[config.mk]
export PLATFORM = asap7
export DESIGN_NAME = mc_ctrl_fsm_flat
export DESIGN_NICKNAME = d
export VERILOG_FILES = /design/src/rtl/mc_ctrl_fsm_pkg.sv /design/src/rtl/mc_ctrl_fsm_if.sv /design/src/rtl/mc_ctrl_decode.sv /design/src/rtl/mc_ctrl_fsm.sv /design/src/flat_wrapper.sv
export SDC_FILE = /design/constraint.sdc
export NUM_CORES = 1
export LEC_CHECK = 0
export BUFFER_PORTS_ARGS = -buffer_cell BUFx3_ASAP7_75t_R
export CORE_MARGIN = 3
export CORE_UTILIZATION = 52
export CORNER = BC
export DETAILED_ROUTE_END_ITERATION = 6
export PLACE_DENSITY = 0.8
export SLEW_MARGIN = 20
export SYNTH_ARGS = -nofsm -noshare
export SYNTH_HDL_FRONTEND = slang
export SYNTH_SLANG_ARGS = --single-unit
[constraint.sdc]
# times in ps, capacitances in fF
create_clock -name clk -period 180 [get_ports clk]
set_clock_uncertainty 20 [all_clocks]
set_input_delay 0 -clock clk [delete_from_list [all_inputs] [get_ports clk]]
set_output_delay 0 -clock clk [all_outputs]
set_load 2 [all_outputs]
[src/rtl/mc_ctrl_fsm_pkg.sv]
// Shared encodings for the multi-cycle controller: opcodes, functs,
// datapath select codes, FSM state codes and instruction classes.
package mc_ctrl_fsm_pkg;

    localparam logic [5:0] OP_RTYPE = 6'b000000;
    localparam logic [5:0] OP_ADDIU = 6'b001001;
    localparam logic [5:0] OP_ORI   = 6'b001101;
    localparam logic [5:0] OP_LUI   = 6'b001111;
    localparam logic [5:0] OP_LW    = 6'b100011;
    localparam logic [5:0] OP_SW    = 6'b101011;
    localparam logic [5:0] OP_BEQ   = 6'b000100;
    localparam logic [5:0] OP_J     = 6'b000010;

    localparam logic [5:0] FUNCT_ADDU = 6'b100001;
    localparam logic [5:0] FUNCT_SUBU = 6'b100011;
    localparam logic [5:0] FUNCT_AND  = 6'b100100;
    localparam logic [5:0] FUNCT_OR   = 6'b100101;
    localparam logic [5:0] FUNCT_SLT  = 6'b101010;

    localparam logic [1:0] EXT_SIGN = 2'd0;
    localparam logic [1:0] EXT_ZERO = 2'd1;
    localparam logic [1:0] EXT_LUI  = 2'd2;

    localparam logic [3:0] ALU_NOP = 4'd0;
    localparam logic [3:0] ALU_ADD = 4'd1;
    localparam logic [3:0] ALU_SUB = 4'd2;
    localparam logic [3:0] ALU_AND = 4'd3;
    localparam logic [3:0] ALU_OR  = 4'd4;
    localparam logic [3:0] ALU_SLT = 4'd5;
    localparam logic [3:0] ALU_LUI = 4'd6;

    localparam logic [1:0] NPC_PLUS4  = 2'd0;
    localparam logic [1:0] NPC_BRANCH = 2'd1;
    localparam logic [1:0] NPC_JUMP   = 2'd2;

    localparam logic [1:0] GPRSel_RD = 2'd0;
    localparam logic [1:0] GPRSel_RT = 2'd1;

    localparam logic [1:0] WDSel_FromALU = 2'd0;
    localparam logic [1:0] WDSel_FromMEM = 2'd1;

    typedef enum logic [2:0] {
        S_IF  = 3'd0,
        S_ID  = 3'd1,
        S_EXE = 3'd2,
        S_MEM = 3'd3,
        S_WB  = 3'd4
    } state_e;

    typedef enum logic [2:0] {
        CLS_RTYPE   = 3'd0,
        CLS_IMM     = 3'd1,
        CLS_LOAD    = 3'd2,
        CLS_STORE   = 3'd3,
        CLS_BRANCH  = 3'd4,
        CLS_JUMP    = 3'd5,
        CLS_ILLEGAL = 3'd6
    } instr_class_e;

    // True for opcodes whose second ALU operand is the extended immediate
    function automatic logic uses_imm(input logic [5:0] op);
        return op inside {OP_ADDIU, OP_ORI, OP_LUI, OP_LW, OP_SW};
    endfunction

endpackage

[src/rtl/mc_ctrl_fsm_if.sv]
// Bundle between the controller and the datapath: IR fields and status
// flowing in, enables and mux selects flowing out.
interface mc_ctrl_fsm_if;

    logic [5:0] Op;
    logic [5:0] Funct;
    logic       Zero;
    logic       mem_rdy;

    logic       PCWr;
    logic       IRWr;
    logic       RFWr;
    logic       DMWr;
    logic       DMRd;
    logic [1:0] EXTOp;
    logic [3:0] ALUOp;
    logic       ALUSrc;
    logic [1:0] NPCOp;
    logic [1:0] GPRSel;
    logic [1:0] WDSel;
    logic       illegal;
    logic       mem_abort;

    modport master (
        input  Op, Funct, Zero, mem_rdy,
        output PCWr, IRWr, RFWr, DMWr, DMRd, EXTOp, ALUOp, ALUSrc,
               NPCOp, GPRSel, WDSel, illegal, mem_abort
    );

    modport slave (
        output Op, Funct, Zero, mem_rdy,
        input  PCWr, IRWr, RFWr, DMWr, DMRd, EXTOp, ALUOp, ALUSrc,
               NPCOp, GPRSel, WDSel, illegal, mem_abort
    );

endinterface

[src/rtl/mc_ctrl_decode.sv]
// Pure combinational instruction decoder: classifies Op/Funct and derives
// the selects that stay fixed for the life of one instruction.
module mc_ctrl_decode
    import mc_ctrl_fsm_pkg::*;
(
    input  logic [5:0]   op,
    input  logic [5:0]   funct,
    output instr_class_e cls,
    output logic [1:0]   ext_op,
    output logic [3:0]   alu_op,
    output logic         alu_src
);

    // Anything not recognised falls through as illegal with neutral selects
    always_comb begin
        cls     = CLS_ILLEGAL;
        ext_op  = EXT_SIGN;
        alu_op  = ALU_NOP;
        alu_src = uses_imm(op);
        case (op)
            OP_RTYPE: begin
                case (funct)
                    FUNCT_ADDU: begin cls = CLS_RTYPE; alu_op = ALU_ADD; end
                    FUNCT_SUBU: begin cls = CLS_RTYPE; alu_op = ALU_SUB; end
                    FUNCT_AND:  begin cls = CLS_RTYPE; alu_op = ALU_AND; end
                    FUNCT_OR:   begin cls = CLS_RTYPE; alu_op = ALU_OR;  end
                    FUNCT_SLT:  begin cls = CLS_RTYPE; alu_op = ALU_SLT; end
                    default:    ;
                endcase
            end
            OP_ADDIU: begin cls = CLS_IMM;    alu_op = ALU_ADD; end
            OP_ORI:   begin cls = CLS_IMM;    alu_op = ALU_OR;  ext_op = EXT_ZERO; end
            OP_LUI:   begin cls = CLS_IMM;    alu_op = ALU_LUI; ext_op = EXT_LUI;  end
            OP_LW:    begin cls = CLS_LOAD;   alu_op = ALU_ADD; end
            OP_SW:    begin cls = CLS_STORE;  alu_op = ALU_ADD; end
            OP_BEQ:   begin cls = CLS_BRANCH; alu_op = ALU_SUB; end
            OP_J:     begin cls = CLS_JUMP; end
            default:  ;
        endcase
    end

endmodule

[src/rtl/mc_ctrl_fsm.sv]
// Multi-cycle main controller: walks each instruction through
// IF/ID/EXE/MEM/WB and drives the datapath enables and selects.
module mc_ctrl_fsm
    import mc_ctrl_fsm_pkg::*;
#(
    parameter int MEM_WAIT_MAX = 16
)
(
    input logic           clk,
    input logic           rst,
    mc_ctrl_fsm_if.master bus
);

    localparam int CNT_W = (MEM_WAIT_MAX < 1) ? 1 : $clog2(MEM_WAIT_MAX + 1);
    localparam logic [CNT_W-1:0] WAIT_LIMIT = CNT_W'(MEM_WAIT_MAX);

    state_e           state_q, state_d;
    logic [CNT_W-1:0] wait_cnt_q, wait_cnt_d;

    instr_class_e cls;
    logic [1:0]   dec_ext;
    logic [3:0]   dec_alu;
    logic         dec_src;

    logic       pc_wr, ir_wr, rf_wr, dm_wr, dm_rd, illegal, mem_abort;
    logic [1:0] npc_op, gpr_sel, wd_sel, ext_op;
    logic [3:0] alu_op;
    logic       alu_src;

    mc_ctrl_decode u_decode (
        .op      (bus.Op),
        .funct   (bus.Funct),
        .cls     (cls),
        .ext_op  (dec_ext),
        .alu_op  (dec_alu),
        .alu_src (dec_src)
    );

    // State and MEM wait counter; reset drops any instruction in flight
    always_ff @(posedge clk or posedge rst) begin
        if (rst) begin
            state_q    <= S_IF;
            wait_cnt_q <= '0;
        end else begin
            state_q    <= state_d;
            wait_cnt_q <= wait_cnt_d;
        end
    end

    // Next state and all outputs; the abort cycle is the MEM cycle after
    // MEM_WAIT_MAX consecutive not-ready cycles, and a late ready still wins
    always_comb begin
        state_d    = state_q;
        wait_cnt_d = '0;
        pc_wr      = 1'b0;
        ir_wr      = 1'b0;
        rf_wr      = 1'b0;
        dm_wr      = 1'b0;
        dm_rd      = 1'b0;
        illegal    = 1'b0;
        mem_abort  = 1'b0;
        npc_op     = NPC_PLUS4;
        gpr_sel    = GPRSel_RD;
        wd_sel     = WDSel_FromALU;
        ext_op     = EXT_SIGN;
        alu_op     = ALU_NOP;
        alu_src    = 1'b0;

        if (state_q != S_IF) begin
            ext_op  = dec_ext;
            alu_op  = dec_alu;
            alu_src = dec_src;
        end

        case (state_q)
            S_IF: begin
                ir_wr   = 1'b1;
                pc_wr   = 1'b1;
                npc_op  = NPC_PLUS4;
                state_d = S_ID;
            end
            S_ID: begin
                case (cls)
                    CLS_JUMP: begin
                        pc_wr   = 1'b1;
                        npc_op  = NPC_JUMP;
                        state_d = S_IF;
                    end
                    CLS_ILLEGAL: begin
                        illegal = 1'b1;
                        state_d = S_IF;
                    end
                    default: state_d = S_EXE;
                endcase
            end
            S_EXE: begin
                case (cls)
                    CLS_LOAD, CLS_STORE: state_d = S_MEM;
                    CLS_RTYPE, CLS_IMM:  state_d = S_WB;
                    CLS_BRANCH: begin
                        pc_wr   = bus.Zero;
                        npc_op  = NPC_BRANCH;
                        state_d = S_IF;
                    end
                    default: state_d = S_IF;
                endcase
            end
            S_MEM: begin
                dm_rd = (cls == CLS_LOAD);
                dm_wr = (cls == CLS_STORE);
                if (bus.mem_rdy) begin
                    state_d = (cls == CLS_LOAD) ? S_WB : S_IF;
                end else if ((MEM_WAIT_MAX != 0) && (wait_cnt_q == WAIT_LIMIT)) begin
                    mem_abort = 1'b1;
                    dm_rd     = 1'b0;
                    dm_wr     = 1'b0;
                    state_d   = S_IF;
                end else begin
                    wait_cnt_d = wait_cnt_q + CNT_W'(1);
                end
            end
            S_WB: begin
                rf_wr   = 1'b1;
                gpr_sel = (cls == CLS_RTYPE) ? GPRSel_RD : GPRSel_RT;
                wd_sel  = (cls == CLS_LOAD) ? WDSel_FromMEM : WDSel_FromALU;
                state_d = S_IF;
            end
            default: state_d = S_IF;
        endcase

        if (rst) begin
            pc_wr     = 1'b0;
            ir_wr     = 1'b0;
            rf_wr     = 1'b0;
            dm_wr     = 1'b0;
            dm_rd     = 1'b0;
            illegal   = 1'b0;
            mem_abort = 1'b0;
            npc_op    = NPC_PLUS4;
            gpr_sel   = GPRSel_RD;
            wd_sel    = WDSel_FromALU;
            ext_op    = EXT_SIGN;
            alu_op    = ALU_NOP;
            alu_src   = 1'b0;
        end
    end

    assign bus.PCWr      = pc_wr;
    assign bus.IRWr      = ir_wr;
    assign bus.RFWr      = rf_wr;
    assign bus.DMWr      = dm_wr;
    assign bus.DMRd      = dm_rd;
    assign bus.EXTOp     = ext_op;
    assign bus.ALUOp     = alu_op;
    assign bus.ALUSrc    = alu_src;
    assign bus.NPCOp     = npc_op;
    assign bus.GPRSel    = gpr_sel;
    assign bus.WDSel     = wd_sel;
    assign bus.illegal   = illegal;
    assign bus.mem_abort = mem_abort;

endmodule
[src/flat_wrapper.sv]
// flat-port wrapper written by rule: the top's interface ports become plain ports
module mc_ctrl_fsm_flat import mc_ctrl_fsm_pkg::*;
#(
    parameter int MEM_WAIT_MAX = 16
)
  (clk, rst, bus_Op, bus_Funct, bus_Zero, bus_mem_rdy, bus_PCWr, bus_IRWr, bus_RFWr, bus_DMWr, bus_DMRd, bus_EXTOp, bus_ALUOp, bus_ALUSrc, bus_NPCOp, bus_GPRSel, bus_WDSel, bus_illegal, bus_mem_abort);
  mc_ctrl_fsm_if bus_i ();
  input logic clk;
  input logic rst;
  input wire logic [$bits(bus_i.Op)-1:0] bus_Op;
  input wire logic [$bits(bus_i.Funct)-1:0] bus_Funct;
  input wire logic [$bits(bus_i.Zero)-1:0] bus_Zero;
  input wire logic [$bits(bus_i.mem_rdy)-1:0] bus_mem_rdy;
  output wire logic [$bits(bus_i.PCWr)-1:0] bus_PCWr;
  output wire logic [$bits(bus_i.IRWr)-1:0] bus_IRWr;
  output wire logic [$bits(bus_i.RFWr)-1:0] bus_RFWr;
  output wire logic [$bits(bus_i.DMWr)-1:0] bus_DMWr;
  output wire logic [$bits(bus_i.DMRd)-1:0] bus_DMRd;
  output wire logic [$bits(bus_i.EXTOp)-1:0] bus_EXTOp;
  output wire logic [$bits(bus_i.ALUOp)-1:0] bus_ALUOp;
  output wire logic [$bits(bus_i.ALUSrc)-1:0] bus_ALUSrc;
  output wire logic [$bits(bus_i.NPCOp)-1:0] bus_NPCOp;
  output wire logic [$bits(bus_i.GPRSel)-1:0] bus_GPRSel;
  output wire logic [$bits(bus_i.WDSel)-1:0] bus_WDSel;
  output wire logic [$bits(bus_i.illegal)-1:0] bus_illegal;
  output wire logic [$bits(bus_i.mem_abort)-1:0] bus_mem_abort;
  assign bus_i.Op = bus_Op;
  assign bus_i.Funct = bus_Funct;
  assign bus_i.Zero = bus_Zero;
  assign bus_i.mem_rdy = bus_mem_rdy;
  assign bus_PCWr = bus_i.PCWr;
  assign bus_IRWr = bus_i.IRWr;
  assign bus_RFWr = bus_i.RFWr;
  assign bus_DMWr = bus_i.DMWr;
  assign bus_DMRd = bus_i.DMRd;
  assign bus_EXTOp = bus_i.EXTOp;
  assign bus_ALUOp = bus_i.ALUOp;
  assign bus_ALUSrc = bus_i.ALUSrc;
  assign bus_NPCOp = bus_i.NPCOp;
  assign bus_GPRSel = bus_i.GPRSel;
  assign bus_WDSel = bus_i.WDSel;
  assign bus_illegal = bus_i.illegal;
  assign bus_mem_abort = bus_i.mem_abort;
  mc_ctrl_fsm #(.MEM_WAIT_MAX(MEM_WAIT_MAX)) u_core (.clk(clk), .rst(rst), .bus(bus_i));
endmodule
[asap7_excerpts/config.mk]
# Excerpt of asap7/config.mk
# The design's config.mk overrides what is set with ?=.
export DONT_USE_CELLS          = *x1p*_ASAP7* *xp*_ASAP7*
export DONT_USE_CELLS          += SDF* ICG*
export PLACE_DENSITY ?= 0.60
export MIN_ROUTING_LAYER       ?= M2
export MIN_CLK_ROUTING_LAYER   ?= M4
export MAX_ROUTING_LAYER       ?= M7
[asap7_excerpts/tech.lef]
# Excerpt of asap7/lef/asap7_tech_1x_201209.lef
LAYER M2
  TYPE ROUTING ;
  DIRECTION HORIZONTAL ;
  WIDTH 0.018 ;
  PITCH 0.045 0.036 ;
END M2
LAYER M3
  TYPE ROUTING ;
  DIRECTION VERTICAL ;
  PITCH 0.036 ;
  WIDTH 0.018 ;
END M3
LAYER M4
  TYPE ROUTING ;
  DIRECTION HORIZONTAL ;
  PITCH 0.048 ;
  WIDTH 0.024 ;
END M4
LAYER M5
  TYPE ROUTING ;
  DIRECTION VERTICAL ;
  PITCH 0.048 ;
  WIDTH 0.024 ;
END M5
LAYER M6
  TYPE ROUTING ;
  DIRECTION HORIZONTAL ;
  PITCH 0.064 ;
  WIDTH 0.032 ;
END M6
LAYER M7
  TYPE ROUTING ;
  DIRECTION VERTICAL ;
  PITCH 0.064 ;
  WIDTH 0.032 ;
  TYPE ROUTING ;
  DIRECTION VERTICAL ;
END M7
# Excerpt of asap7/lef/asap7sc7p5t_28_R_1x_220121a.lef
SITE asap7sc7p5t
  CLASS CORE ;
  SIZE 0.054 BY 0.270 ;
END asap7sc7p5t
[asap7_excerpts/setRC.tcl]
# Excerpt of asap7/setRC.tcl
# kohm/um and fF/um, for estimates until the routed wires are extracted.
set_layer_rc -layer M2 -resistance 4.62311E-02 -capacitance 1.84542E-01
set_layer_rc -layer M3 -resistance 3.63251E-02 -capacitance 1.53955E-01
set_layer_rc -layer M4 -resistance 2.03083E-02 -capacitance 1.89434E-01
set_layer_rc -layer M5 -resistance 1.93005E-02 -capacitance 1.71593E-01
set_layer_rc -layer M6 -resistance 1.18619E-02 -capacitance 1.76146E-01
set_layer_rc -layer M7 -resistance 1.25311E-02 -capacitance 1.47030E-01
set_wire_rc -signal -resistance 3.23151E-02 -capacitance 1.73323E-01
set_wire_rc -clock -resistance 5.13971E-02 -capacitance 1.44549E-01
[asap7_excerpts/cells.lib]
/* An excerpt, not the whole library; the values are those that the flow read. Cells: for some kinds
   of gate, the type with the most instances after synthesis of run 1. Some cells of the worst setup
   path after layout of run 1 are included. Some of that path's arcs have their delay table, in
   full. All files have the units and conditions of the first. Other cells, attributes and tables
   are omitted. */
/* asap7/lib/NLDM/asap7sc7p5t_INVBUF_RVT_FF_nldm_220122.lib.gz */
library (asap7sc7p5t_INVBUF_RVT_FF_nldm_211120) {
  delay_model : table_lookup;
  capacitive_load_unit (1,ff);
  leakage_power_unit : "1pW";
  time_unit : "1ps";
  voltage_unit : "1V";
  input_threshold_pct_fall : 50;
  input_threshold_pct_rise : 50;
  nom_temperature : 0;
  nom_voltage : 0.77;
  output_threshold_pct_fall : 50;
  output_threshold_pct_rise : 50;
  slew_lower_threshold_pct_fall : 10;
  slew_lower_threshold_pct_rise : 10;
  slew_upper_threshold_pct_fall : 90;
  slew_upper_threshold_pct_rise : 90;
  operating_conditions (PVT_0P77V_0C) {
    process : 1;
    temperature : 0;
    voltage : 0.77;
  }
  lu_table_template (delay_template_7x7_x1) {
    variable_1 : input_net_transition;
    variable_2 : total_output_net_capacitance;
  }
  cell (BUFx3_ASAP7_75t_R) {
    area : 0.08748;
    pin (Y) {
      direction : output;
      function : "A";
      max_capacitance : 92.16;
      timing () {
        related_pin : "A";
        timing_sense : positive_unate;
        timing_type : combinational;
        cell_rise (delay_template_7x7_x1) {
          index_1 ("5, 10, 20, 40, 80, 160, 320");
          index_2 ("1.44, 2.88, 5.76, 11.52, 23.04, 46.08, 92.16");
          values ( \
            "11.5991, 13.2707, 16.1685, 21.4832, 31.7658, 52.1587, 92.8633", \
            "13.1278, 14.7776, 17.6644, 22.9715, 33.2555, 53.6453, 94.3518", \
            "15.8255, 17.495, 20.3944, 25.6585, 35.9459, 56.3511, 97.0527", \
            "19.397, 21.1285, 24.0605, 29.4169, 39.6587, 60.0748, 100.767", \
            "24.01, 25.8579, 28.8689, 34.2457, 44.549, 64.9698, 105.804", \
            "29.7434, 31.8028, 35.0564, 40.4207, 50.6544, 71.1613, 111.883", \
            "36.184, 38.5544, 42.1955, 48.0169, 58.3653, 78.6883, 119.356" \
          );
        }
      }
    }
    pin (A) {
      direction : input;
      capacitance : 0.693513;
    }
  }
  cell (INVx1_ASAP7_75t_R) {
    area : 0.04374;
    leakage_power () {
      value : 32.6162;
    }
    pin (Y) {
      direction : output;
      function : "!A";
      max_capacitance : 46.08;
      timing () {
        related_pin : "A";
        timing_sense : negative_unate;
        timing_type : combinational;
        cell_rise (delay_template_7x7_x1) {
          index_1 ("5, 10, 20, 40, 80, 160, 320");
          index_2 ("0.72, 1.44, 2.88, 5.76, 11.52, 23.04, 46.08");
          values ( \
            "5.14806, 7.10554, 10.9386, 18.4988, 33.611, 63.8098, 124.057", \
            "6.61307, 8.77241, 12.5882, 20.1878, 35.2695, 65.3812, 125.717", \
            "8.68634, 11.5546, 16.0743, 23.6779, 38.7117, 68.7532, 129.057", \
            "11.5826, 15.3862, 21.4407, 30.6086, 45.8807, 76.0423, 136.01", \
            "15.5679, 20.7902, 28.861, 41.2033, 59.6935, 89.9615, 149.886", \
            "21.3729, 28.3053, 39.0587, 55.8996, 80.5968, 117.616, 178.899", \
            "30.1036, 39.2435, 53.6985, 75.924, 109.691, 159.007, 233.942" \
          );
        }
      }
    }
    pin (A) {
      direction : input;
      capacitance : 0.683716;
    }
  }
}
/* asap7/lib/NLDM/asap7sc7p5t_SIMPLE_RVT_FF_nldm_211120.lib.gz */
library (asap7sc7p5t_SIMPLE_RVT_FF_nldm_250407) {
  cell (AND3x1_ASAP7_75t_R) {
    area : 0.08748;
    cell_leakage_power : 64.4823;
    leakage_power () {
      value : 64.4823;
    }
    pin (Y) {
      direction : output;
      function : "(A * B * C)";
      max_capacitance : 46.08;
    }
    pin (A) {
      direction : input;
      capacitance : 0.653322;
    }
    pin (B) {
      direction : input;
      capacitance : 0.612447;
    }
    pin (C) {
      direction : input;
      capacitance : 0.645417;
    }
  }
  cell (NAND2x1_ASAP7_75t_R) {
    area : 0.08748;
    cell_leakage_power : 73.0228;
    leakage_power () {
      value : 73.0228;
    }
    pin (Y) {
      direction : output;
      function : "(!A) + (!B)";
      max_capacitance : 46.08;
    }
    pin (A) {
      direction : input;
      capacitance : 1.07898;
    }
    pin (B) {
      direction : input;
      capacitance : 1.08055;
    }
  }
  cell (NOR2x1_ASAP7_75t_R) {
    area : 0.08748;
    cell_leakage_power : 45.8729;
    leakage_power () {
      value : 45.8729;
    }
    pin (Y) {
      direction : output;
      function : "(!A * !B)";
      max_capacitance : 46.08;
    }
    pin (A) {
      direction : input;
      capacitance : 1.08944;
    }
    pin (B) {
      direction : input;
      capacitance : 1.10419;
    }
  }
}
/* asap7/lib/NLDM/asap7sc7p5t_SEQ_RVT_FF_nldm_220123.lib */
library (asap7sc7p5t_SEQ_RVT_FF_nldm_220123) {
  cell (DFFASRHQNx1_ASAP7_75t_R) {
    area : 0.37908;
    leakage_power () {
      value : 190.671;
    }
    pin (QN) {
      direction : output;
      function : "IQN";
      max_capacitance : 46.08;
    }
    pin (CLK) {
      direction : input;
      capacitance : 0.503152;
    }
    pin (D) {
      direction : input;
      capacitance : 0.623429;
    }
    pin (RESETN) {
      direction : input;
      capacitance : 0.802909;
    }
    pin (SETN) {
      direction : input;
      capacitance : 1.16446;
    }
    ff (IQN,IQNN) {
      clear : "!SETN";
      clocked_on : "CLK";
      next_state : "!D";
      preset : "!RESETN";
    }
  }
}
Word-level counts from Yosys, hierarchy flattened
Cells that the tools add are included.

Output and inout port bits: 20. Register bits: 8. Logic and storage cells: 91.

Reductions and logical operators: 11. Add/sub/neg operators: 1. Muxes and demuxes: 53. Equal/unequal tests: 24.

Operators by type and width (number): 6-bit == test (second input constant) (7); 3-bit one-hot mux with 5 select lines (2); 1-bit two-way mux (27); 6-bit by 4-bit == test with 1-bit output (second input constant) (3); 2-bit two-way mux (9); 3-bit two-way mux (6); 3-bit one-hot mux with 6 select lines (1); 5-bit two-way mux (3); 3-bit by 2-bit == test with 1-bit output (second input constant) (4); 3-bit == test (second input constant) (4); 3-bit one-hot mux with 4 select lines (1); 2-bit one-hot mux with 2 select lines (2); 3-bit by 1-bit == test with 1-bit output (second input constant) (2); 6-bit by 2-bit == test with 1-bit output (second input constant) (1); 6-bit by 3-bit == test with 1-bit output (second input constant) (1); 3-bit logical NOT (2); 6-bit logical NOT (1); 3-bit one-hot mux with 2 select lines (1); 2-bit OR reduction (3); 3-bit OR reduction (2); 5-bit by 1-bit adder with 5-bit output (second input constant) (1); 5-bit == test (second input constant) (1); 5-bit nonzero test (1); 5-bit OR reduction (1); 3 further kinds (3).

Logic depth before layout (Yosys ltp)
Gate-level depths: netlist of run 1.

Depth in word-level cells: 9. Mapped depth: 6. Depth with buffers taken out: 5.

Hierarchy
A second synthesis of run 1 with hierarchy kept.

Cells, all modules: 136. Area total of the unflattened synthesis: 15.178 um2.

Modules (own cells, without submodules): mc_ctrl_fsm (cells an instance 77, sequential area each 3.033 um2, times used 1, area an instance 9.929 um2); mc_ctrl_decode (cells an instance 59, sequential area each 0.000 um2, times used 1, area an instance 5.249 um2).

Least setup slack after synthesis of run 1
No wires, ideal clock.

Path type: reg-to-reg. Start: register u_core.state_q[2]. End: register u_core.wait_cnt_q[2]. Cell stages (with the launch flop): 6. Arrival time: 138.2 ps. Clock period less this slack: 173.1 ps. Slack: 6.9 ps. Required time: 145.1 ps. Cell sequence: DFFASRHQNx1 > BUFx3 > INVx1 > OR3x1 > NOR3x1 > AND3x1.

Cells in the longest elaborated chain, start to end: 2.

RTL lines: start, declared (line mc_ctrl_fsm.sv:17) `state_e state_q, state_d;`; start signal, assigned (line mc_ctrl_fsm.sv:45) `state_q <= state_d;`; 3-bit by 2-bit == test with 1-bit output (line mc_ctrl_fsm.sv:75) `case (state_q)`; 5-bit two-way mux (line mc_ctrl_fsm.sv:75); named net u_core.wait_cnt_d[2] (line mc_ctrl_fsm.sv:18) `logic [CNT_W-1:0] wait_cnt_q, wait_cnt_d;`; end signal, assigned (line mc_ctrl_fsm.sv:46) `wait_cnt_q <= wait_cnt_d;`; end, declared (line mc_ctrl_fsm.sv:18).

The timed path passes the listed nets, and every way through them passes these cells. A chain may end at the register's enable or synchronous reset.

Final worst setup path of run 1
Start: register u_core.state_q[1]. End: output bus_PCWr.

Cells in the longest elaborated chain, start to end: 3.

RTL lines: 3-bit by 2-bit == test with 1-bit output, or another cell as far along (line mc_ctrl_fsm.sv:75); 1-bit one-hot mux with 3 select lines * (line mc_ctrl_fsm.sv:75); 1-bit two-way mux * (line mc_ctrl_fsm.sv:131) `if (rst) begin`; end, declared (line flat_wrapper.sv:14) `output wire logic [$bits(bus_i.PCWr)-1:0] bus_PCWr;`.

Mark *: on every way between the ends. The rest lies on a longest branch, timed or not.

Use of the excerpt's cells after synthesis of run 1
Instances and area: INVx1 (number 20, area of all instances 0.875 um2); AND3x1 (number 16, area of all instances 1.400 um2); DFFASRHQNx1 (number 8, area of all instances 3.033 um2); NAND2x1 (number 8, area of all instances 0.700 um2); NOR2x1 (number 8, area of all instances 0.700 um2); BUFx3 (number 1, area of all instances 0.087 um2); other types (30) (number 77, area of all instances 8.500 um2); all cells (number 138, area of all instances 15.294 um2).

Worst setup path after layout of run 1, arc by arc
Loads are pin plus wire capacitance. Wire resistance can move a delay away from a plain table lookup.

Path type: reg-to-output. Clock arrival at the launching flip-flop: 27.9 ps.

Arc by arc: DFFASRHQNx1 (arc CLK -> QN, edge in and out rise -> fall, wire delay to the input 0.0 ps, slew at the input 11.1 ps, output load 3.81 fF, arc delay 51.6 ps, output arrival 79.5 ps); INVx1 (arc A -> Y, edge in and out fall -> rise, wire delay to the input 0.4 ps, slew at the input 32.6 ps, output load 0.75 fF, arc delay 10.6 ps, output arrival 90.5 ps); AND3x1 (arc B -> Y, edge in and out rise -> rise, wire delay to the input 0.1 ps, slew at the input 12.4 ps, output load 2.34 fF, arc delay 23.4 ps, output arrival 114.0 ps); AND5x1 (arc A -> Y, edge in and out rise -> rise, wire delay to the input 0.3 ps, slew at the input 19.1 ps, output load 1.09 fF, arc delay 29.2 ps, output arrival 143.5 ps); OA21x2 (arc A2 -> Y, edge in and out rise -> rise, wire delay to the input 0.2 ps, slew at the input 14.1 ps, output load 0.77 fF, arc delay 16.5 ps, output arrival 160.2 ps); BUFx3 (arc A -> Y, edge in and out rise -> rise, wire delay to the input 0.1 ps, slew at the input 6.8 ps, output load 2.28 fF, arc delay 13.0 ps, output arrival 173.3 ps).

Arrival time: 173.5 ps. Required time: 160.0 ps. Slack: -13.5 ps.

==> flow_summary.ini, run 1 <==
[synthesis]
synth_cells = 138
synth_area_per_cell_um2 = 0.111
synth.most_common_cell = INVx1
ys.flop_type = DFFASRHQNx1
yosys_register_bits = 8
ys_async_sr_fraction_pct = 100
yosysTopAreaCellShare_pct = 19.8
yosys-top-cells-area = DFFASRHQNx1, AND3x1, INVx1
synth_top_area_cell = DFFASRHQNx1
synth_area_um2 = 15.3
ys_seq_area_share_pct = 19.8
synth_common_cells = INVx1, AND3x1, DFFASRHQNx1, NAND2x1, NOR2x1
post_synth_num_cell_types = 36
yosys_warnings = 1

[layout]
antenna_cells = 0
stdcell_count = 250
layout-area-overhead-vs-synth_pct = 49.3
nFillCells = 130
nets = 230
drive_gt1_share_pct = 53.3

[worst_setup_path]
crit_path_cell_trace = INVx1 -> AND3x1 -> AND5x1 -> OA21x2 -> BUFx3
path_max_fanout = 5
critPathMaxStageDelay_ps = 52
crit_type = reg -> out
reg2reg_slack_ps = -5
crit_slowest_cell = DFFASRHQNx1
worstSetupStartpointType = flip-flop
critPathCaptureType = output port
arrival_ps = 174
cp.required_ps = 160

[global_routing]
overflow = 0
grt_max_degree = 10
grt_pass1_vias = 1462
grt_pass1_wl_um = 697
grt.total_usage_pct = 4.03

[drt]
m3_wirelength_um = 222
drt_iter0_drc = 51
wl_m4_um = 63
avgViaCountPerCell = 6.30
wl_per_cell_um = 1.89
drt-m2-wl_um = 145
firstDrtPassIters = 3
drc = 0
ant_nets = 0
drt-total-wl_um = 472
vias = 1574

[timing]
fmax_ghz = 5.17
period_share_pct = 108
drv_slew = 0
finalHoldViolCount = 0
setup_tns_ps = -91.4
rsz0062_at_grt = true
tightest_slew_ps = 39.5
final-setup-viol-count = 14
slew_headroom_pct = 87.6
holdWs_ps = 0.269
fin_crit_ps = 194
finalWorstSetupSlack_ps = -13.5

[power]
switching_share_pct = 41.5
p_leak_nw = 16.1
total_power_mw = 0.270
p_clk_share_pct = 17.0
p_sw_mw = 0.112
combinationalPowerShare_pct = 61.5
p_seq_share_pct = 21.5
power.density_mw_per_mm2 = 11800
ir_drop_mv = 9.36
intPower_mw = 0.158

[cts]
cts_max_level = 1
insertion_delay_ps = 28
cts.clk_slew.worst_paths_ps = 12
root_buffer = BUFx2
clock-sinks = 8
cts_buffer_depth = 2
cts_buffers = 3
cts_tree = built

[placed_design]
dpl.hpwl_um = 368
dp.cells = 220
dp_slack_ps = 6.70
place.gp.congestion = 0.521
numPortBuffers = 32

[floorplanning]
die_w_um = 11.4
die_h_um = 11.4
start_util_pct = 55.8
pin_count = 36
fp.dieArea_um2 = 130
rows = 19
core-area_um2 = 27.4

[hold_path]
hp-class = in -> reg

[run_status]
violations = setup timing
status = complete, but fails checks

[job]
maxCapViolCount = 0
power groups by stage:
stage | logic, mW | clock network (mW) | registers, mW
after floorplan | 0.101 | 0 | 0.0622
after global placement | 0.150 | 0 | 0.0585
after detailed placement | 0.152 | 0 | 0.0587
after CTS | 0.163 | 0.0437 | 0.0579
after global routing | 0.173 | 0.0474 | 0.0586
final | 0.166 | 0.0460 | 0.0581
stage by stage:
stage,area (um2),utilization [%]
global placement,19.7,71.9
global route,22.8,83.3
finish,22.8,83.3
floorplan,15.7,-
CTS,22.1,80.4
detailed placement,19.7,71.9
final cells by class:
| cell class | count | area (um2) | area share [%] |
|---|---|---|---|
| clock buffer | 3 | 0.219 | 0.958 |
| inverter | 21 | 0.948 | 4.15 |
| multi-input combinational | 97 | 10.7 | 46.7 |
| sequential | 8 | 3.03 | 13.3 |
| tap | 38 | 1.11 | 4.85 |
| tie | 11 | 0.481 | 2.11 |
| timing repair buffer | 72 | 6.37 | 27.9 |
layout by cell type (no fill, tap or decap), drive strengths merged:
cell type  instances
BUF               75
INV               21
AND3              17
OR3                9
NOR2               8
DFFASRHQN          8
TIEHI              8
NAND2              8
AND2               7
OA21               6
OA211              5
AO21               5
OR4                5
OAI21              4
AOI21              4
AND5               4
AND4               3
TIELO              3
NOR3               2
OR2                2
XNOR2              2
AO32               2
OAI22              1
XOR2               1
NAND3              1
AOI211             1
sequential cells by signal, indices dropped and copies added, names as in the netlist:
register and cells:
u_core.state_q 3, u_core.wait_cnt_q 5
final timing paths:
kind / cells past startpoint / endpoint / from
min reg2reg: 3 / u_core.wait_cnt_q[3]$_DFF_PP0_ / u_core.wait_cnt_q[3]$_DFF_PP0_
max: 5 / bus_PCWr / u_core.state_q[1]$_DFFE_PP0P_
min: 5 / u_core.state_q[2]$_DFFE_PP0P_ / bus_Funct[0]
min in group asynchronous: 6 / u_core.state_q[2]$_DFFE_PP0P_ / rst
max in group asynchronous: 6 / u_core.wait_cnt_q[3]$_DFF_PP0_ / rst
max reg2reg: 4 / u_core.wait_cnt_q[2]$_DFF_PP0_ / u_core.state_q[1]$_DFFE_PP0P_
critical path: cells and delay by family (launching register included):
kind / cells / cell delay (ps)
buffers and inverters: 2 / 24
AOI/OAI and AO/OA: 1 / 17
DFF: 1 / 52
and+or+nand+nor: 2 / 53
routing by layer:
metal	track usage, %	up-vias	share of wire, %
M1	-	614	-
M2	7.33	833	31
M3	7.96	103	47
M4	2.05	24	13
M5	2.34	0	8.7
M6	0	0	0
M7	0	-	0
kinds of logic (layout without fill, tap and decap cells):
logic type / after synthesis / after routing / synth area share, %
AND/OR/NAND/NOR: 66 / 66 / 43.3
buffers and inverters: 31 / 96 / 12.7
AO/OA/AOI/OAI: 28 / 28 / 20.5
flip-flops: 8 / 8 / 19.8
XOR/XNOR: 3 / 3 / 3.15
other: 2 / 11 / 0.572
timing repair:
| action | 4_1_cts | 5_1_grt |
|---|---|---|
| gates cloned | 0 | 0 |
| resized for setup | 8 | 5 |
| setup buffers | 4 | 7 |
| setup endpoints to repair | 13 | 15 |
| endpoints found under the hold margin | 16 | 0 |
| hold buffers | 16 | 0 |
| pin swaps | 7 | 10 |
(Power assumes the default switching activity.)
==> inputs of run 2 (changes only) <==
--- a/config.mk
+++ b/config.mk
@@ -5,12 +5,13 @@
 export SDC_FILE = /design/constraint.sdc
 export NUM_CORES = 1
 export LEC_CHECK = 0
+export ABC_AREA = 1
 export BUFFER_PORTS_ARGS = -buffer_cell BUFx3_ASAP7_75t_R
 export CORE_MARGIN = 3
-export CORE_UTILIZATION = 52
+export CORE_UTILIZATION = 54
 export CORNER = BC
 export DETAILED_ROUTE_END_ITERATION = 6
-export PLACE_DENSITY = 0.8
+export PLACE_DENSITY = 0.81
 export SLEW_MARGIN = 20
 export SYNTH_ARGS = -nofsm -noshare
 export SYNTH_HDL_FRONTEND = slang
==> flow_summary.ini, run 2 <==
[placed_design]
dp.cells = 241
dp_slack_ps = 9.36
place_area_um2 = 22.1
numPortBuffers = 32
dpl.hpwl_um = 384
place.gp.congestion = 0.508

[run_status]
violations = setup timing
status = complete, but fails checks

[layout]
layout_commonest_cell = BUFx3
largest_reg_flops = 5
multi_input_comb_area_um2 = 12.9
stdcell_count = 262
antenna_cells = 0
postLayoutCoreUtil_pct = 80.0
nets = 240
layout-area-overhead-vs-synth_pct = 38.7
stdcell_area_um2 = 24.5
top_regs = u_core.wait_cnt_q (5), u_core.state_q (3)
drive_gt1_share_pct = 45.5
final-seq-area_um2 = 3.03
top_register = u_core.wait_cnt_q
nFillCells = 171
most-common-layout-cells = BUFx3, NOR2x1, INVx1, NAND2x1, BUFx2

[drt]
drc = 0
avgViaCountPerCell = 5.74
firstDrtPassIters = 3
ant_nets = 0
drt-total-wl_um = 446
drt_iter0_drc = 16
wl_per_cell_um = 1.70
vias = 1503

[floorplanning]
fp.dieArea_um2 = 137
die_h_um = 11.7
core-area_um2 = 30.6
die_w_um = 11.7
start_util_pct = 57.7
rows = 20
pin_count = 36

[worst_setup_path]
crit-reg2reg-launch = u_core.wait_cnt_q[2]$_DFF_PP0_
worstReg2RegEnd = u_core.state_q[1]$_DFFE_PP0P_
reg2reg_slack_ps = 8
critPathCaptureType = output port
r2r_cells = 6
arrival_ps = 176
crit_type = reg -> out
path_max_fanout = 4
worstSetupStartpointType = flip-flop
cp.required_ps = 160

[timing]
setup_tns_ps = -140
drv_slew = 0
holdWs_ps = 0.574
tightest_slew_ps = 55.1
finalWorstSetupSlack_ps = -16.5
fmax_ghz = 5.09
fin_crit_ps = 196
rsz0062_at_grt = true
final-setup-viol-count = 13
period_share_pct = 109
finalHoldViolCount = 0
slew_headroom_pct = 82.8

[global_routing]
grt_pass1_wl_um = 689
grt_max_degree = 9
grt.total_usage_pct = 3.80
overflow = 0
grt_pass1_vias = 1507

[hold_path]
hp-class = in -> reg
min_path_cells = 5
whs_endpoint = u_core.state_q[2]$_DFFE_PP0P_
min-delay-start = bus_Op[3]

[cts]
clock-sinks = 8
cts_tree = built
cts_buffer_depth = 2
cts_buffers = 3
cts_max_level = 1
root_buffer = BUFx2
insertion_delay_ps = 28
cts.clk_slew.worst_paths_ps = 12

[job]
maxCapViolCount = 0

[synthesis]
synth_common_cells = NOR2x1, INVx1, NAND2x1, AND3x1, AOI21x1
synth_area_um2 = 17.7
synth_top_area_cell = DFFASRHQNx1
yosys_warnings = 1
ys_async_sr_fraction_pct = 100
yosys_register_bits = 8
post_synth_num_cell_types = 32
synth.most_common_cell = NOR2x1
ys_seq_area_share_pct = 17.2
synth_area_per_cell_um2 = 0.111
yosysTopAreaCellShare_pct = 17.2
ys.flop_type = DFFASRHQNx1
synth_cells = 159
yosys-top-cells-area = DFFASRHQNx1, NOR2x1, NAND2x1

[power]
ir_drop_mv = 6.83
power.density_mw_per_mm2 = 12800
p_leak_nw = 16.0
total_power_mw = 0.314
[run 2: cell count changes in the layout (fill, tap and decap cells not counted), moves of 5 or more]
cell     change
NOR2x2       +8
BUFx3        -9
NOR2x1      +13
NAND2x2      +5
NAND2x1      +8
INVx2        +5
AOI21x1      +5
BUFx2        -5
OA211x2      -5
[run 2: layer usage]
layer | track usage (%) | up-vias | wire length [um]
M6 | 0 | 0 | 0
M3 | 7.31 | 88 | 203
M5 | 2.23 | 0 | 35
M7 | 0 | - | 0
M4 | 2.65 | 17 | 71
M2 | 6.55 | 782 | 136
M1 | - | 616 | -
[run 2: layout make-up]
class	count	share of cell area, %
multi-input combinational	112	52.8
timing repair buffer	56	20.1
sequential	8	12.4
inverter	32	7.08
tap	40	4.76
tie	11	1.96
clock buffer	3	0.893
[run 2: kinds of logic after synthesis]
family / Yosys count / synth area share, %
buffers and inverters: 37 / 12.1
AND/OR/NAND/NOR: 87 / 53.5
other: 2 / 0.495
AO/OA/AOI/OAI: 25 / 16.8
flip-flops: 8 / 17.2
[run 2: how the worst max path moves through the flow]
stage / from / end / cells after the start
global route: u_core.state_q[2]$_DFFE_PP0P_ / bus_DMRd / 5
floorplan: u_core.state_q[0]$_DFFE_PP0P_ / u_core.wait_cnt_q[4]$_DFF_PP0_ / 6
detailed placement: u_core.state_q[1]$_DFFE_PP0P_ / u_core.state_q[1]$_DFFE_PP0P_ / 6
global placement: u_core.state_q[1]$_DFFE_PP0P_ / u_core.state_q[1]$_DFFE_PP0P_ / 6
finish: u_core.state_q[2]$_DFFE_PP0P_ / bus_DMRd / 5
CTS: u_core.state_q[1]$_DFFE_PP0P_ / bus_EXTOp[0] / 7
[run 2: worst max-delay path: stages, from the launching register on]
cell and delay, ps:
DFFASRHQNx1 54, AND3x1 26, INVx1 10, OR4x1 33, NOR2x1 9, BUFx3 15
[run 2: timing repair]
item	4_1_cts	5_1_grt
hold buffers	10	0
endpoints found under the setup margin	15	15
gates resized for setup	5	10
pin swaps	3	6
setup buffers	4	4
endpoints found under the hold margin	13	0
[run 2: report_power, final]
| part | switching [mW] | internal [mW] |
|---|---|---|
| logic | 0.110 | 0.103 |
| registers | 0.00498 | 0.0507 |
| clock network | 0.0231 | 0.0223 |
| total | 0.138 | 0.176 |
==> inputs of run 3 (changes only) <==
--- a/config.mk
+++ b/config.mk
@@ -15,4 +15,6 @@
 export SLEW_MARGIN = 20
 export SYNTH_ARGS = -nofsm -noshare
 export SYNTH_HDL_FRONTEND = slang
+export SYNTH_HIERARCHICAL = 1
+export SYNTH_MINIMUM_KEEP_SIZE = 0
 export SYNTH_SLANG_ARGS = --single-unit
==> constraint.sdc (replaced) <==
# times in ps, capacitances in fF
create_clock -name clk -period 210 [get_ports clk]
set_clock_uncertainty 20 [all_clocks]
set_input_delay 0 -clock clk [delete_from_list [all_inputs] [get_ports clk]]
set_output_delay 0 -clock clk [all_outputs]
set_load 2 [all_outputs]
==> flow_summary.ini, run 3 <==
[timing]
fmax_ghz = 4.92
period_share_pct = 96.7
finalHoldViolCount = 0
fin_crit_ps = 203
slew_headroom_pct = 79.7
drv_slew = 0
setup_tns_ps = 0
tightest_slew_ps = 65.0
final-setup-viol-count = 0

[layout]
largest_reg_flops = 5
layout-area-overhead-vs-synth_pct = 28.4
antenna_cells = 0
nFillCells = 182
most-common-layout-cells = BUFx3, NOR2x1, NAND2x1, INVx1, AND3x1
layout_commonest_cell = BUFx3
nets = 226
top_regs = u_core/wait_cnt_q (5), u_core/state_q (3)
drive_gt1_share_pct = 38.0
stdcell_area_um2 = 22.2
top_register = u_core/wait_cnt_q

[synthesis]
yosysTopAreaCellShare_pct = 17.5
yosys_warnings = 34
synth_area_per_cell_um2 = 0.109
synth_top_area_cell = DFFASRHQNx1
post_synth_num_cell_types = 25
ys.flop_type = DFFASRHQNx1
synth_area_um2 = 17.3
ys_seq_area_share_pct = 17.5
yosys_register_bits = 8
ys_async_sr_fraction_pct = 100
synth_common_cells = NOR2x1, NAND2x1, INVx1, AND3x1
yosys-top-cells-area = DFFASRHQNx1, NOR2x1, NAND2x1
synth_cells = 159
synth.most_common_cell = NOR2x1

[hold_path]
hp-class = in -> reg

[floorplanning]
rows = 20
pin_count = 36
fp.dieArea_um2 = 136
die_w_um = 11.7
start_util_pct = 57.1
die_h_um = 11.7
core-area_um2 = 30.3

[cts]
cts_buffers = 3
root_buffer = BUFx2
insertion_delay_ps = 27
cts_max_level = 1
cts_buffer_depth = 2
clock-sinks = 8
cts.clk_slew.worst_paths_ps = 11
cts_tree = built

[worst_setup_path]
path_max_fanout = 4
worstSetupStartpointType = input port
cp.required_ps = 190
arrival_ps = 183
critPathCaptureType = output port
crit_type = in -> out

[global_routing]
grt.total_usage_pct = 3.45
grt_pass1_wl_um = 615
overflow = 0
grt_pass1_vias = 1322
grt_max_degree = 13

[job]
maxCapViolCount = 0

[drt]
ant_nets = 0
wl_per_cell_um = 1.60
firstDrtPassIters = 2
drt-total-wl_um = 396
drt-m2-wl_um = 134
drt_iter0_drc = 13
wl_m4_um = 54
vias = 1342
drc = 0
m3_wirelength_um = 188
avgViaCountPerCell = 5.41

[placed_design]
place_area_um2 = 21.2
dpl.hpwl_um = 352
numPortBuffers = 32
place.gp.congestion = 0.461

[run_status]
status = complete, no violations

[power]
power.density_mw_per_mm2 = 11600
total_power_mw = 0.259
p_leak_nw = 13.8
ir_drop_mv = 7.17
## run 3: what timing repair did
action | in CTS | in global routing
resized for setup | 0 | 1
hold buffers | 6 | 0
hold endpoints to repair | 16 | 0
setup endpoints to repair | 0 | 2
setup buffers | 0 | 3
## run 3: worst max-delay path: stages
cell	delay, ps
BUFx3	13
NOR2x2	13
NAND2x2	14
NOR2x2	9
BUFx3	17
INVx1	12
NAND3x1	9
NAND2x1	17
BUFx3	20
AND3x1	22
AND3x1	20
BUFx3	14
## run 3: layout make-up
class | count | area, um2 | area share, %
Inverter | 23 | 1.09 | 4.92
Tap cell | 40 | 1.17 | 5.25
Clock buffer | 3 | 0.219 | 0.984
Sequential cell | 8 | 3.03 | 13.6
Timing Repair Buffer | 45 | 3.85 | 17.3
Multi-Input combinational cell | 118 | 12.4 | 55.7
Tie cell | 11 | 0.481 | 2.17
## run 3: per-layer routing
| layer | up-vias | part of all wire, % | global-route usage [%] |
|---|---|---|---|
| M5 | 0 | 4.5 | 1.33 |
| M7 | - | 0 | 0 |
| M1 | 570 | - | - |
| M6 | 0 | 0 | 0 |
| M3 | 64 | 47 | 6.92 |
| M2 | 691 | 34 | 6.24 |
| M4 | 17 | 14 | 2.37 |
## run 3: path summary, 6_finish.rpt
check	from	endpoint	slack, ps	cells past startpoint
min in group asynchronous	rst	u_core/wait_cnt_q[4]$_DFF_PP0_	21	5
max in group asynchronous	rst	u_core/state_q[1]$_DFFE_PP0P_	128	5
hold reg to reg	u_core/wait_cnt_q[1]$_DFF_PP0_	u_core/wait_cnt_q[1]$_DFF_PP0_	32	2
hold / removal	bus_mem_rdy	u_core/wait_cnt_q[0]$_DFF_PP0_	2	5
setup reg to reg	u_core/wait_cnt_q[0]$_DFF_PP0_	u_core/wait_cnt_q[3]$_DFF_PP0_	48	4
setup / recovery	bus_Op[5]	bus_illegal	7	12
## run 3: per-stage QoR
step           cells  hold WS, ps  util, %  setup WS, ps
3_3_place_gp     236        0.468     70.0          8.17
5_1_grt          248         2.48     73.3         -1.21
6_report         248         1.69     73.3          6.85
4_1_cts          245        0.777     72.2          3.35
2_1_floorplan    167        -16.4        -          25.3
3_5_place_dp     236        0.462     70.0          4.67
## run 3: report_power, final
part / internal (mW) / switching [mW] / total, mW
Combinational: 0.0668 / 0.0994 / 0.166
Sequential: 0.0471 / 0.00771 / 0.0549
Clock: 0.0191 / 0.0185 / 0.0376
Total: 0.133 / 0.126 / 0.259
## run 3: logic make-up (layout without fill, tap and decap cells)
logic type,Yosys count,count (layout),synth area share [%]
and+or+nand+nor,102,102,59.9
other,3,11,0.758
xor gates and xnor gates,2,2,1.85
DFF,8,8,17.5
buffers and inverters,30,71,10.5
AOI/OAI and AO/OA,14,14,9.44
